**config.mk**
```make
export PLATFORM = asap7
export DESIGN_NAME = window3x3_gen
export DESIGN_NICKNAME = d
export VERILOG_FILES = /design/src/rtl/window3x3_gen.sv
export SDC_FILE = /design/constraint.sdc
export NUM_CORES = 1
export LEC_CHECK = 0
export ABC_AREA = 1
export BUFFER_PORTS_ARGS = -buffer_cell BUFx2_ASAP7_75t_R
export CAP_MARGIN = 0
export CORE_MARGIN = 1.2
export CORE_UTILIZATION = 45
export CORNER = BC
export CTS_CLUSTER_SIZE = 40
export DETAILED_ROUTE_END_ITERATION = 8
export HOLD_SLACK_MARGIN = 2.0
export PLACE_DENSITY_LB_ADDON = 0.3
export SLEW_MARGIN = 40
export SYNTH_ARGS = -nofsm -noshare
export SYNTH_HDL_FRONTEND = slang
export SYNTH_SLANG_ARGS = --single-unit
```
**constraint.sdc**
```tcl
# times in ps, capacitances in fF
create_clock -name clk -period 245 [get_ports clk]
set_input_delay 0 -clock clk [delete_from_list [all_inputs] [get_ports clk]]
set_output_delay 0 -clock clk [all_outputs]
set_load 5 [all_outputs]
```
**src/rtl/window3x3_gen.sv**
```systemverilog
// -----------------------------------------------------------------------------
// window3x3_gen
//   Raster-scan pixel stream to 3x3 sliding-window generator. Buffers the two
//   previous image lines and emits one window per accepted pixel once three
//   rows and three columns are available (no padding). A frame yields
//   (IMG_HEIGHT-2) x (IMG_WIDTH-2) windows.
//
// Parameters
//   DATA_WIDTH   pixel width, signed two's complement
//   IMG_WIDTH    pixels per line (>= 3)
//   IMG_HEIGHT   lines per frame (>= 3)
//
// Ports
//   clk          rising-edge clock
//   rst_n        asynchronous active-low reset
//   valid_in     pixel_in valid this cycle (no backpressure)
//   sof_in       with valid_in: this pixel is frame position (0,0)
//   pixel_in     raster-order pixel
//   valid_out    window outputs valid this cycle
//   p00..p22     window, pRC = row R (0 = oldest), column C (0 = leftmost)
//   frame_done   one-cycle pulse with the last window of a frame
//   out_row/out_col  (only with WIN_COORD_EN) output window coordinate
//
// Build option
//   WIN_COORD_EN  when defined, adds out_row/out_col coordinate outputs.
// -----------------------------------------------------------------------------
module window3x3_gen #(
    parameter int DATA_WIDTH = 8,
    parameter int IMG_WIDTH  = 28,
    parameter int IMG_HEIGHT = 28,
    localparam int COL_W     = $clog2(IMG_WIDTH),
    localparam int ROW_W     = $clog2(IMG_HEIGHT)
) (
    input  logic                         clk,
    input  logic                         rst_n,
    input  logic                         valid_in,
    input  logic                         sof_in,
    input  logic signed [DATA_WIDTH-1:0] pixel_in,
    output logic                         valid_out,
    output logic signed [DATA_WIDTH-1:0] p00,
    output logic signed [DATA_WIDTH-1:0] p01,
    output logic signed [DATA_WIDTH-1:0] p02,
    output logic signed [DATA_WIDTH-1:0] p10,
    output logic signed [DATA_WIDTH-1:0] p11,
    output logic signed [DATA_WIDTH-1:0] p12,
    output logic signed [DATA_WIDTH-1:0] p20,
    output logic signed [DATA_WIDTH-1:0] p21,
    output logic signed [DATA_WIDTH-1:0] p22,
`ifdef WIN_COORD_EN
    output logic        [ROW_W-1:0]      out_row,
    output logic        [COL_W-1:0]      out_col,
`endif
    output logic                         frame_done
);

    localparam logic [COL_W-1:0] COL_LAST = COL_W'(IMG_WIDTH - 1);
    localparam logic [ROW_W-1:0] ROW_LAST = ROW_W'(IMG_HEIGHT - 1);
    localparam logic [COL_W-1:0] COL_TWO  = COL_W'(2);
    localparam logic [ROW_W-1:0] ROW_TWO  = ROW_W'(2);

    logic [COL_W-1:0] col_q, col_d, pos_col;
    logic [ROW_W-1:0] row_q, row_d, pos_row;
    logic             win_ok, last_pix;
    logic             valid_out_q, frame_done_q;

    logic signed [DATA_WIDTH-1:0] lb0_q [IMG_WIDTH];
    logic signed [DATA_WIDTH-1:0] lb1_q [IMG_WIDTH];
    logic signed [DATA_WIDTH-1:0] lb0_rd, lb1_rd;
    logic signed [DATA_WIDTH-1:0] win_q [3][3];

    // Position of the pixel being accepted; sof_in forces (0,0) so a
    // misaligned stream realigns on the start-of-frame marker.
    always_comb begin
        pos_col  = sof_in ? '0 : col_q;
        pos_row  = sof_in ? '0 : row_q;
        lb0_rd   = lb0_q[pos_col];
        lb1_rd   = lb1_q[pos_col];
        win_ok   = (pos_row >= ROW_TWO) && (pos_col >= COL_TWO);
        // sof_in on the final pixel wins, so it cannot end a frame.
        last_pix = !sof_in && (row_q == ROW_LAST) && (col_q == COL_LAST);

        col_d = col_q;
        row_d = row_q;
        if (valid_in) begin
            if (pos_col == COL_LAST) begin
                col_d = '0;
                row_d = (pos_row == ROW_LAST) ? '0 : pos_row + 1'b1;
            end else begin
                col_d = pos_col + 1'b1;
                row_d = pos_row;
            end
        end
    end

    // Line buffers carry no reset: rows 0 and 1 overwrite every entry before
    // any window that reads them can be presented.
    always_ff @(posedge clk) begin
        if (valid_in) begin
            lb1_q[pos_col] <= lb0_rd;
            lb0_q[pos_col] <= pixel_in;
        end
    end

    always_ff @(posedge clk or negedge rst_n) begin
        if (!rst_n) begin
            col_q        <= '0;
            row_q        <= '0;
            valid_out_q  <= 1'b0;
            frame_done_q <= 1'b0;
            for (int r = 0; r < 3; r++) begin
                for (int c = 0; c < 3; c++) begin
                    win_q[r][c] <= '0;
                end
            end
        end else begin
            col_q        <= col_d;
            row_q        <= row_d;
            valid_out_q  <= valid_in && win_ok;
            frame_done_q <= valid_in && last_pix;
            if (valid_in) begin
                for (int r = 0; r < 3; r++) begin
                    win_q[r][0] <= win_q[r][1];
                    win_q[r][1] <= win_q[r][2];
                end
                win_q[0][2] <= lb1_rd;
                win_q[1][2] <= lb0_rd;
                win_q[2][2] <= pixel_in;
            end
        end
    end

`ifdef WIN_COORD_EN
    logic [ROW_W-1:0] out_row_q;
    logic [COL_W-1:0] out_col_q;

    // Coordinates only move when a window is produced, so they stay aligned
    // with the held window outputs.
    always_ff @(posedge clk or negedge rst_n) begin
        if (!rst_n) begin
            out_row_q <= '0;
            out_col_q <= '0;
        end else if (valid_in && win_ok) begin
            out_row_q <= pos_row - ROW_TWO;
            out_col_q <= pos_col - COL_TWO;
        end
    end

    assign out_row = out_row_q;
    assign out_col = out_col_q;
`endif

    assign valid_out  = valid_out_q;
    assign frame_done = frame_done_q;
    assign p00 = win_q[0][0];
    assign p01 = win_q[0][1];
    assign p02 = win_q[0][2];
    assign p10 = win_q[1][0];
    assign p11 = win_q[1][1];
    assign p12 = win_q[1][2];
    assign p20 = win_q[2][0];
    assign p21 = win_q[2][1];
    assign p22 = win_q[2][2];

endmodule

```
==> results of run 1 <==
[cell usage in the layout, fill, tap and decap left out, types with 19 or more instances in the layout]
cell type,count
AOI21x1,382
TIEHIx1,84
BUFx6f,85
INVx1,335
AND2x2,189
BUFx2,163
BUFx3,106
OA21x2,19
NOR2x1,367
AND3x1,117
OAI21x1,231
DFFASRHQNx1,84
NAND2x1,183
DFFHQNx1,448
BUFx16f,27
AO21x1,331
[metrics by stage]
| step | hold slack, ps | setup TNS [ps] | worst slack, ps |
|---|---|---|---|
| after CTS | 2.182 | -119.8 | -5.093 |
| after global placement | 19.20 | -112.5 | -5.507 |
| after global routing | 4.099 | -4306 | -27.76 |
| after floorplan | -16.90 | 0 | 8.748 |
| after detailed placement | 19.40 | -142.4 | -4.947 |
| final | 5.734 | -2526 | -20.83 |
[registers in the layout, summed over array words and instances (netlist names), 8 cells and up]
| name | cells |
|---|---|
| p01 | 8 |
| lb0_q | 224 |
| p12 | 8 |
| p02 | 8 |
| p00 | 8 |
| p20 | 8 |
| p22 | 8 |
| p10 | 8 |
| p21 | 8 |
| lb1_q | 224 |
| p11 | 8 |
[layout make-up]
class / count / area [µm²] / area share (%)
Tie cell: 84 / 3.674 / 0.8535
Tap cell: 271 / 7.902 / 1.836
Sequential cell: 532 / 162.5 / 37.74
Multi-Input combinational cell: 1911 / 191.4 / 44.45
Clock buffer: 33 / 9.725 / 2.259
Clock inverter: 19 / 2.100 / 0.4877
Timing Repair Buffer: 373 / 38.00 / 8.826
Inverter: 344 / 15.24 / 3.539
[routing by layer]
layer	track usage, %	vias to the layer above
M3	21.58	1201
M5	0.9952	0
M1	-	10144
M6	0	0
M2	23.29	14525
M7	0	-
M4	1.592	84
[cell families (layout without fill, tap and decap cells)]
family | count (synthesis) | count (layout) | synth area share [%]
buffers and inverters | 589 | 769 | 9.162
DFF | 532 | 532 | 41.81
AOI/OAI and AO/OA | 1007 | 1007 | 28.16
and+or+nand+nor | 901 | 902 | 20.78
xor gates and xnor gates | 2 | 2 | 0.08254
other | 1 | 84 | 0.01125
[worst max-delay path, delay by kind of cell, from the launching register on]
family / cells / cell delay (ps)
simple gates: 2 / 53
flops: 1 / 53
buf+inv: 3 / 62
compound gates: 5 / 50
[power by group through the flow]
| stage | Clock (W) | Combinational [W] | Sequential [W] |
|---|---|---|---|
| detailed placement | 0 | 0.00317 | 0.00477 |
| CTS | 0.00243 | 0.00326 | 0.00467 |
| floorplan | 0 | 0.00273 | 0.00473 |
| global route | 0.00252 | 0.00348 | 0.00469 |
| global placement | 0 | 0.00313 | 0.00477 |
| finish | 0.00242 | 0.00334 | 0.00466 |
[worst min-delay path by stage]
stage | from | end | slack [ps] | cells after the start
floorplan | rst_n | col_q[0] | -17 | 0
global placement | rst_n | p00[4] | 19 | 1
detailed placement | rst_n | p00[4] | 19 | 1
CTS | rst_n | p11[4] | 2 | 8
global route | rst_n | p11[6] | 4 | 8
finish | rst_n | p11[6] | 6 | 8
[timing repair]
item | in CTS | in global routing
resized for setup | 25 | 40
setup endpoints to repair | 171 | 241
cloned | 2 | 10
endpoints found under the hold margin | 379 | 0
pin swaps | 3 | 21
setup buffers | 4 | 14
hold buffers | 76 | 0
==> results.md, run 1 <==
* Setup ws final at -20.83 ps
* Port bufs at 85
* CP Class: reg2reg
* DP HPWL at 5.904 mm
* Register bit total from synthesis at roughly 530
* Final Net Count at 3286
* Placer Congestion at 0.5839
* Via Count at approximately 26k
* Synth warnings at 1
* Most common cell in the netlist: DFFHQNx1
* Core Footprint at 855.0 µm²
* Violated checks: setup timing
* M3 WL at roughly 4.4 mm
* Largest net degree at the start of global routing at 53
* Share of cells above drive strength 1 at 20.30%
* Initial DRT Pass Iterations at 4
* Worst r2r path cells at 10
* Die height at ~32 µm
* Root buffer cell: BUFx8
* Max VDD drop at between 7 and 8 mV
* Clock power frac at 23.2%
* Pwr Density at approximately 24000 mW/mm²
* Sequential share of power at about 45%
* Area added between synthesis and finish at 10.77%
* Worst Path Arrival at ~320 ps
* Diode count at 0
* Crit path to: p12[4]
* CTS Buffer Depth at 3
* Worst R2R Setup Slack at -21 ps
* Worst Path Required at 304 ps
* Total power at about 0.010 W
* Post-synth top cells: 448 x DFFHQNx1, 382 x AOI21x1, 366 x NOR2x1, 337 x INVx1, 331 x AO21x1
* Final ANT Viol Nets at 0
* Die X at approximately 32 µm
* Final period util at 108.5%
* Most used cell, CP: OAI21x1
* Wire per inst at between 2 and 2.5 µm
* Worst reg2reg startpoint: col_q[0]
* Num Clock Sinks at between 500 and 600
* First-pass GRT wire length at between 10 and 15 mm
* Gate count after technology mapping at slightly above 3k
* Placed insts at around 3.4k
* Post-synthesis cell type count at 35
* Top Ports at between 80 and 90
* Die ar. at ~0.001 mm²
* Leakage Power at between 200 and 300 nW
* Number of CTS-inserted buffers at 28
* Slew headroom at about 50%
* CP peak stage delay at about 53 ps
* Worst path cell trace: NOR2x2 > BUFx10 > AND2x2 > OAI21x1 > OAI21x1 > OAI21x1 > OAI21x1 > BUFx6f > BUFx6f > AOI21x1
* Worst-Margin Slew at 157.1 ps
* Outcome: complete, but fails checks
* Sw frac at about a third
* Max Fclk at roughly 3800 MHz
* Max-Cap Viols at 0
* Main flop type after synthesis: DFFHQNx1
* DR WL M4 at 718 µm
* Worst-skew pair later-pin latency at roughly 81 ps
* RSZ-0062 raised after global routing: yes
* Worst Setup SP: col_q[0]
* Final Hold Violating Endpoints at 0
* Overflow after GRT at 0
* Power Internal at between 0.006 and 0.007 W
* Dpl cell area at approximately 400 µm²
* Slowest-stage cell, CP: DFFASRHQNx1
* Initial DRC count at 437
* Synth top area cells: DFFHQNx1 34%, AOI21x1 11%, NOR2x1 8.2%, DFFASRHQNx1 8.2%, AO21x1 7.5%
* Min-Delay Path Class: in2async
* Post-synth design cell area at around 390 µm²
* Post-synth ARST share at between 10% and 20%
* Sw power at between 0.003 and 0.004 W
* Fill count at 4091
* Count of standard-cell rows at roughly 110
* CP Launch Type: flip-flop
* All-Layer GR Usage at 9.850%
* Yosys top cell area share at 33.61%
* Residual DRC at 0
* Critical path endpoint category: flip-flop
* Post-synth top area cell: DFFHQNx1
* Final Critical Period at about 270 ps
* Starting Density at ~45%
* Post-synthesis sequential area ratio at 41.81%
* Worst-path fanout max at 34
* CTS tree: done
* DRT Wirelength at about 8.5 mm
* Cell area after layout at 430.5 µm²
* CTS H-tree lvls at 1
* # setup viols final at about 240
* Vias per Instance at slightly above 7
* Vias in the first global route at roughly 24k
* M2 Wirelength at 3.313 mm
* Highest metal used: M5
* Combinational Power Share at 32.0%
* Final core occ at 50.35%
* Final slew viol count at 0
* Post-synthesis area per instance at between 0.1 and 0.15 µm²
* Fin cells at 3567
* RR Endpoint: p12[4]
* Worst Skew at ~11 ps
* Worst-path clk slew at approximately 16 ps
No activity file was read; power rests on OpenSTA's default activity.
==> run 2: changes to the inputs <==
--- a/config.mk
+++ b/config.mk
@@ -14,7 +14,9 @@
 export CTS_CLUSTER_SIZE = 40
 export DETAILED_ROUTE_END_ITERATION = 8
 export HOLD_SLACK_MARGIN = 2.0
+export MAX_ROUTING_LAYER = M5
 export PLACE_DENSITY_LB_ADDON = 0.3
+export REMOVE_ABC_BUFFERS = 1
 export SLEW_MARGIN = 40
 export SYNTH_ARGS = -nofsm -noshare
 export SYNTH_HDL_FRONTEND = slang
==> results.md, run 2 (synthesis results as in run 1) <==
* DRT Wirelength at 8.493 mm (was 8.513 mm)
* Worst-path clk slew at 16 ps (about the same)
* Worst path cell trace: NOR2x2 > BUFx6f > BUFx3 > BUFx12f > AND2x2 > AOI211x1 > NOR2x1 > NOR2x1 > OAI21x1 > OAI21x1 (was NOR2x2 > BUFx10 > AND2x2 > OAI21x1 > OAI21x1 > OAI21x1 > OAI21x1 > BUFx6f > BUFx6f > AOI21x1)
* Dpl cell area at 408.5 µm² (was 407.2 µm²)
* Initial DRT Pass Iterations at 4 (unchanged)
* Pwr Density at 24600 mW/mm² (was 24190 mW/mm²)
* Port bufs at 85 (unchanged)
* Worst-skew pair later-pin latency at 80 ps (was 81 ps)
* Worst R2R Setup Slack at -35 ps (was -21 ps)
* Count of standard-cell rows at 108 (unchanged)
* Max VDD drop at 8.457 mV (was 7.758 mV)
* Vias in the first global route at 23.76k (was 23.50k)
* Worst path top cell family by delay: simple AND/OR/NAND/NOR gates (was buffers and inverters)
* Critical path endpoint category: flip-flop (unchanged)
* Final ANT Viol Nets at 0 (unchanged)
* CTS tree: done (unchanged)
* Via Count at 25.82k (was 25.95k)
* Top Ports at 86 (unchanged)
* Worst Path Required at 304 ps (about the same)
* Max-Cap Viols at 0 (unchanged)
* CP Class: reg2reg (unchanged)
* Setup ws final at -35.21 ps (was -20.83 ps)
* Wire per inst at 2.384 µm (was 2.387 µm)
* Starting Density at 45.45% (unchanged)
* Commonest non-fill, non-tap cell in the layout: DFFHQNx1 (unchanged)
* Die X at 31.79 µm (unchanged)
* # setup viols final at 225 (was 237)
* Leakage Power at 269.3 nW (was 266.1 nW)
* Largest registers: lb0_q x224, lb1_q x224 (unchanged)
* Residual DRC at 0 (unchanged)
* Buf+Inv Stages, Crit Path at 3 (unchanged)
* Final core occ at 50.60% (was 50.35%)
* Share of cells above drive strength 1 at 20.63% (was 20.30%)
* Die ar. at 0.001010 mm² (unchanged)
* Root buffer cell: BUFx8 (unchanged)
* Die height at 31.79 µm (unchanged)
* Cell area after layout at 432.7 µm² (was 430.5 µm²)
* Most frequent cells in the layout: 448 x DFFHQNx1, 382 x AOI21x1, 366 x NOR2x1 (was 448 x DFFHQNx1, 382 x AOI21x1, 367 x NOR2x1)
* Final Critical Period at 280.2 ps (was 265.8 ps)
* Num Clock Sinks at 532 (unchanged)
* Fill count at 4228 (was 4091)
* Place WS at -3.314 ps (was -4.947 ps)
* RSZ-0062 raised after global routing: yes (unchanged)
* CP peak stage delay at 50 ps (was 53 ps)
* CTS H-tree lvls at 1 (unchanged)
* Hold Crit Depth at 5
* Final Net Count at 3281 (was 3286)
* CP Launch Type: flip-flop (unchanged)
* Hold WS at 2.670 ps (was 5.734 ps)
* Number of CTS-inserted buffers at 29 (was 28)
* Hold EP: lb0_q[26][1]
* Worst Setup SP: col_q[0] (unchanged)
* Worst Hold Launch: pixel_in[1]
* Overflow after GRT at 0 (unchanged)
* Largest net degree at the start of global routing at 66 (was 53)
* Worst reg2reg startpoint: col_q[0] (unchanged)
* Worst-path fanout max at 56 (was 34)
* Core Footprint at 855.0 µm² (unchanged)
* Violated checks: setup timing (unchanged)
* RR Endpoint: p02[1] (was p12[4])
* Diode count at 0 (unchanged)
* Footprint of the multi-input gates at 191.8 µm² (was 191.4 µm²)
* Reg area at 162.5 µm² (unchanged)
* Final Hold Violating Endpoints at 0 (unchanged)
* Final period util at 114.4% (was 108.5%)
* CTS Buffer Depth at 3 (unchanged)
* Min-Delay Path Class: in2reg (was in2async)
* Placer Congestion at 0.6393 (was 0.5839)
* Initial DRC count at 508 (was 437)
* Slowest-stage cell, CP: DFFASRHQNx1 (unchanged)
* Vias per Instance at 7.250 (was 7.276)
* Worst r2r path cells at 10 (unchanged)
* Worst Path Arrival at 339 ps (was 324 ps)
* Worst-Margin Slew at 176.4 ps (was 157.1 ps)
* DP HPWL at 5.963 mm (was 5.904 mm)
* Worst Skew at 11.69 ps (was 10.62 ps)
* Final slew viol count at 0 (unchanged)
* First-pass GRT wire length at 12.99 mm (was 12.89 mm)
* WP depth at 10 (unchanged)
* All-Layer GR Usage at 12.89% (was 9.850%)
* Slew headroom at 44.87% (was 50.92%)
* Area added between synthesis and finish at 11.33% (was 10.77%)
* Max Fclk at 3569 MHz (was 3762 MHz)
* Outcome: complete, but fails checks (unchanged)
[run 2: cell types whose count changed in the layout (fill, tap and decap cells not counted), moves of 2 or more]
cell,before,now
AND2x2,189,194
AND2x4,11,6
BUFx10,4,1
BUFx12,1,3
BUFx12f,9,15
BUFx2,163,138
BUFx24,2,4
BUFx3,106,123
BUFx4f,6,9
BUFx6f,85,88
INVx3,10,5
NAND2x1,183,170
NAND2x2,7,20
[run 2: worst max path at each step]
stage               slack, ps           to
floorplan                -990       p12[0]
global placement           -2  lb1_q[2][4]
detailed placement         -3  lb1_q[3][3]
CTS                      -0.8       p12[4]
global route              -47       p02[1]
finish                    -35       p02[1]
[run 2: area by class of cell]
cell class              instances  share of cell area, %
well taps                     271                  1.826
multi-input cells            1910                  44.34
clock inverters                10                 0.2730
tie cells                      84                 0.8492
inverters                     344                  3.525
repair buffers                368                  8.930
clock buffers                  43                  2.703
flip-flops and latches        532                  37.55
[run 2: power breakdown]
group	switching (W)	total (W)	internal, W
logic	0.00194	0.00339	0.00145
registers	0.000395	0.00467	0.00428
clock network	0.00121	0.00258	0.00138
[run 2: metrics by stage]
stage,TNS (ps),total power [W],std cells
global route,-3139,0.01093,3562
global placement,-59.04,0.007913,3424
detailed placement,-118.8,0.007956,3424
finish,-2040,0.01064,3562
CTS,-1.218,0.01053,3540
floorplan,-386713,0.007393,2870
[run 2: worst register-to-register path: cells and delay by family (launching register included)]
family	cells	stage delay, ps
and+or+nand+nor	4	125
buffers and inverters	3	52
AOI/OAI and AO/OA	3	36
DFF	1	50
[run 2: per-layer routing]
| metal | GRT usage [%] | up-vias | routed length, µm |
|---|---|---|---|
| M7 | - | - | 0 |
| M4 | 1.462 | 105 | 671 |
| M1 | - | 10133 | - |
| M6 | - | 0 | 0 |
| M2 | 23.84 | 14404 | 3366 |
| M5 | 1.229 | 0 | 140 |
| M3 | 21.23 | 1181 | 4314 |
[run 2: what timing repair did]
| action | CTS | global route |
|---|---|---|
| endpoints found under the setup margin | 94 | 254 |
| hold endpoints to repair | 371 | 0 |
| hold buffers | 50 | 0 |
| setup buffers | 11 | 16 |
| pin swaps | 3 | 27 |
| gates resized for setup | 9 | 76 |
| cloned | 2 | 7 |
==> run 3: changes to the inputs <==
--- a/config.mk
+++ b/config.mk
@@ -5,10 +5,9 @@
 export SDC_FILE = /design/constraint.sdc
 export NUM_CORES = 1
 export LEC_CHECK = 0
-export ABC_AREA = 1
 export BUFFER_PORTS_ARGS = -buffer_cell BUFx2_ASAP7_75t_R
 export CAP_MARGIN = 0
-export CORE_MARGIN = 1.2
+export CORE_MARGIN = 3
 export CORE_UTILIZATION = 45
 export CORNER = BC
 export CTS_CLUSTER_SIZE = 40
==> results.md, run 3 <==
* CP peak stage delay at 50 ps (about the same)
* DRT Wirelength at 8.610 mm (was 8.493 mm)
* Initial DRC count at 707 (was 508)
* Worst r2r path cells at 9 (was 10)
* Violated checks: setup timing (unchanged)
* Diode count at 0 (unchanged)
* Pwr Density at 26790 mW/mm² (was 24600 mW/mm²)
* Final Hold Violating Endpoints at 0 (unchanged)
* RSZ-0062 raised after global routing: yes (unchanged)
* Final Critical Period at 267.3 ps (was 280.2 ps)
* Vias per Instance at 7.737 (was 7.250)
* Worst Path Arrival at 327 ps (was 339 ps)
* Number of CTS-inserted buffers at 27 (was 29)
* Worst-path clk slew at 15 ps (was 16 ps)
* DP HPWL at 5.796 mm (was 5.963 mm)
* Combinational Power Share at 31.3% (was 31.8%)
* Vias in the first global route at 22.20k (was 23.76k)
* Starting Density at 45.54% (was 45.45%)
* Count of standard-cell rows at 104 (was 108)
* Min-Delay Path Class: in2reg (unchanged)
* Final ANT Viol Nets at 0 (unchanged)
* Commonest non-fill, non-tap cell in the layout: AO21x1 (was DFFHQNx1)
* Largest net degree at the start of global routing at 42 (was 66)
* Sw power at 0.003320 W (was 0.003538 W)
* Worst reg2reg startpoint: col_q[0] (unchanged)
* Max Fclk at 3741 MHz (was 3569 MHz)
* Worst Path Required at 305 ps (was 304 ps)
* Worst-path fanout max at 24 (was 56)
* Top Ports at 86 (unchanged)
* All-Layer GR Usage at 10.79% (was 12.89%)
* Final slew viol count at 0 (unchanged)
* Worst Skew at 10.17 ps (was 11.69 ps)
* Xor/xnor cell area share of the yosys netlist at 0% (was 0.08254%)
* Worst Setup SP: col_q[0] (unchanged)
* Post-synth ARST share at 15.79% (unchanged)
* Residual DRC at 0 (unchanged)
* Placer Congestion at 0.6368 (was 0.6393)
* Sw frac at 30.81% (was 33.24%)
* Num Clock Sinks at 532 (unchanged)
* CTS H-tree lvls at 1 (unchanged)
* CP Launch Type: flip-flop (unchanged)
* Largest registers: lb0_q x224, lb1_q x224 (unchanged)
* Gate count after technology mapping at 2708 (was 3032)
* Final period util at 109.1% (was 114.4%)
* Leakage Power at 248.3 nW (was 269.3 nW)
* Hold EP: p22[0] (was lb0_q[26][1])
* Initial DRT Pass Iterations at 4 (unchanged)
* CTS Buffer Depth at 3 (unchanged)
* Area added between synthesis and finish at 11.15% (was 11.33%)
* Complex-gate fraction of the synthesized area at 27.73% (was 28.16%)
* Outcome: complete, but fails checks (unchanged)
* Post-synthesis area per instance at 0.1336 µm² (was 0.1282 µm²)
* CP Class: reg2reg (unchanged)
* Clock power frac at 24.0% (was 24.3%)
* Post-synthesis cell type count at 40 (was 35)
* Hold WS at 2.717 ps (was 2.670 ps)
* Slowest-stage cell, CP: DFFASRHQNx1 (unchanged)
* Worst R2R Setup Slack at -22 ps (was -35 ps)
* Die X at 34.36 µm (was 31.79 µm)
* Post-synth top area cell: DFFHQNx1 (unchanged)
* Synth top area cells: DFFHQNx1 36%, AO21x1 13%, NOR2x1 11%, DFFASRHQNx1 8.8%, OA21x2 3.8% (was DFFHQNx1 34%, AOI21x1 11%, NOR2x1 8.2%, DFFASRHQNx1 8.2%, AO21x1 7.5%)
* Post-synth top cells: 536 x AO21x1, 467 x NOR2x1, 448 x DFFHQNx1, 179 x BUFx2, 156 x INVx1 (was 448 x DFFHQNx1, 382 x AOI21x1, 366 x NOR2x1, 337 x INVx1, 331 x AO21x1)
* Hold Crit Depth at 7 (was 5)
* Most common cell in the netlist: AO21x1 (was DFFHQNx1)
* Sequential share of power at 44.6% (was 43.9%)
* Synth warnings at 1 (unchanged)
* Wire per inst at 2.680 µm (was 2.384 µm)
* Die ar. at 0.001180 mm² (was 0.001010 mm²)
* Root buffer cell: BUFx8 (unchanged)
* Yosys top cell area share at 36.10% (was 33.61%)
* Post-synth design cell area at 361.8 µm² (was 388.6 µm²)
* Worst path cell trace: BUFx6f > BUFx10 > AND2x2 > AO21x1 > OA21x2 > AOI221x1 > OA31x2 > BUFx6f > AO21x1 (was NOR2x2 > BUFx6f > BUFx3 > BUFx12f > AND2x2 > AOI211x1 > NOR2x1 > NOR2x1 > OAI21x1 > OAI21x1)
* Worst-skew pair later-pin latency at 79 ps (was 80 ps)
* Setup ws final at -22.33 ps (was -35.21 ps)
* CTS tree: done (unchanged)
* Main flop type after synthesis: DFFHQNx1 (unchanged)
* Adder-Cell Fraction of Synth Area at 0% (unchanged)
* Via Count at 24.86k (was 25.82k)
* Power Internal at 0.007453 W (was 0.007104 W)
* Port bufs at 85 (unchanged)
* Share of cells above drive strength 1 at 25.27% (was 20.63%)
* Register bit total from synthesis at 532 (unchanged)
* Critical path endpoint category: flip-flop (unchanged)
* Max VDD drop at 9.321 mV (was 8.457 mV)
* RR Endpoint: p12[0] (was p02[1])
* Simple-gate share of the synthesized area at 19.78% (was 20.78%)
* Post-synthesis sequential area ratio at 44.90% (was 41.81%)
* Max-Cap Viols at 0 (unchanged)
* Overflow after GRT at 0 (unchanged)
* Most frequent cells in the layout: 537 x AO21x1, 467 x NOR2x1, 448 x DFFHQNx1 (was 448 x DFFHQNx1, 382 x AOI21x1, 366 x NOR2x1)
* Dpl cell area at 380.9 µm² (was 408.5 µm²)
* Final Net Count at 2943 (was 3281)
* Die height at 34.36 µm (was 31.79 µm)
* First-pass GRT wire length at 12.77 mm (was 12.99 mm)
* Worst Hold Launch: pixel_in[0] (was pixel_in[1])
* Cell area after layout at 402.2 µm² (was 432.7 µm²)
* # setup viols final at 215 (was 225)
* Worst-Margin Slew at 136.7 ps (was 176.4 ps)
* Core Footprint at 794.6 µm² (was 855.0 µm²)
* Largest family of logic cells by synthesized area: compound AO/OA/AOI/OAI gates (unchanged)
* Slew headroom at 57.29% (was 44.87%)
[run 3: cell count changes after synthesis, sizes merged, moves of 100 or more]
cell,delta
AND2,-133
AO21,+206
AOI21,-342
INV,-185
NOR2,+100
OA21,+116
OAI21,-173
[run 3: final cells by class]
cell class,instances,area [µm²]
fillers,3823,392.4
multi-input cells,1767,172.1
inverters,159,7.028
flip-flops and latches,532,162.5
repair buffers,360,36.65
tie cells,84,3.674
clock inverters,6,0.5249
clock buffers,44,12.15
well taps,261,7.611
[run 3: stage by stage]
stage	power (W)	std cells	util (%)	TNS (ps)	worst slack (ps)
floorplan	0.007425	2541	-	-361117	-947.9
global placement	0.008099	3087	47.94	-1290	-12.44
detailed placement	0.008137	3087	47.94	-1338	-12.93
CTS	0.01070	3201	50.24	-794.1	-11.47
global route	0.01104	3213	50.62	-3089	-22.01
finish	0.01077	3213	50.62	-2380	-22.33
[run 3: power groups by stage]
stage	Combinational [W]	Clock [W]	Sequential, W
finish	0.00338	0.00259	0.00481
global placement	0.00318	0	0.00491
CTS	0.00329	0.00260	0.00481
global route	0.00352	0.00268	0.00484
detailed placement	0.00321	0	0.00492
floorplan	0.00245	0	0.00498
[run 3: timing repair]
action | in CTS | in global routing
endpoints found under the setup margin | 192 | 213
setup buffers | 4 | 4
cloned | 5 | 8
pin swaps | 3 | 23
hold buffers | 55 | 0
resized for setup | 21 | 46
hold endpoints to repair | 380 | 0
[run 3: how the worst max path moves through the flow]
stage               depth (start not counted)  slack (ps)            to
floorplan                                   6        -948  lb1_q[12][2]
global placement                           10         -12   lb1_q[3][5]
detailed placement                         10         -13   lb1_q[7][5]
CTS                                         9         -11        p12[2]
global route                                9         -22        p12[0]
finish                                      9         -22        p12[0]
[run 3: kinds of logic (layout without fill, tap and decap cells)]
group,Yosys count,after routing
AO/OA/AOI/OAI,957,958
buffers and inverters,409,569
flip-flops,532,532
other,1,84
AND/OR/NAND/NOR,809,809
[run 3: critical path, delay by kind of cell (launching register included)]
family	cells	cell delay, ps
buffers and inverters	3	63
and+or+nand+nor	1	23
DFF	1	50
AOI/OAI and AO/OA	5	95
[run 3: layer usage]
metal | vias up | routed length, µm | global-route usage (%)
M4 | 92 | 800 | 1.301
M6 | 0 | 0 | -
M2 | 13867 | 3427 | 20.10
M7 | - | 0 | -
M3 | 1403 | 4218 | 17.34
M1 | 9497 | - | -
M5 | 0 | 163 | 1.206
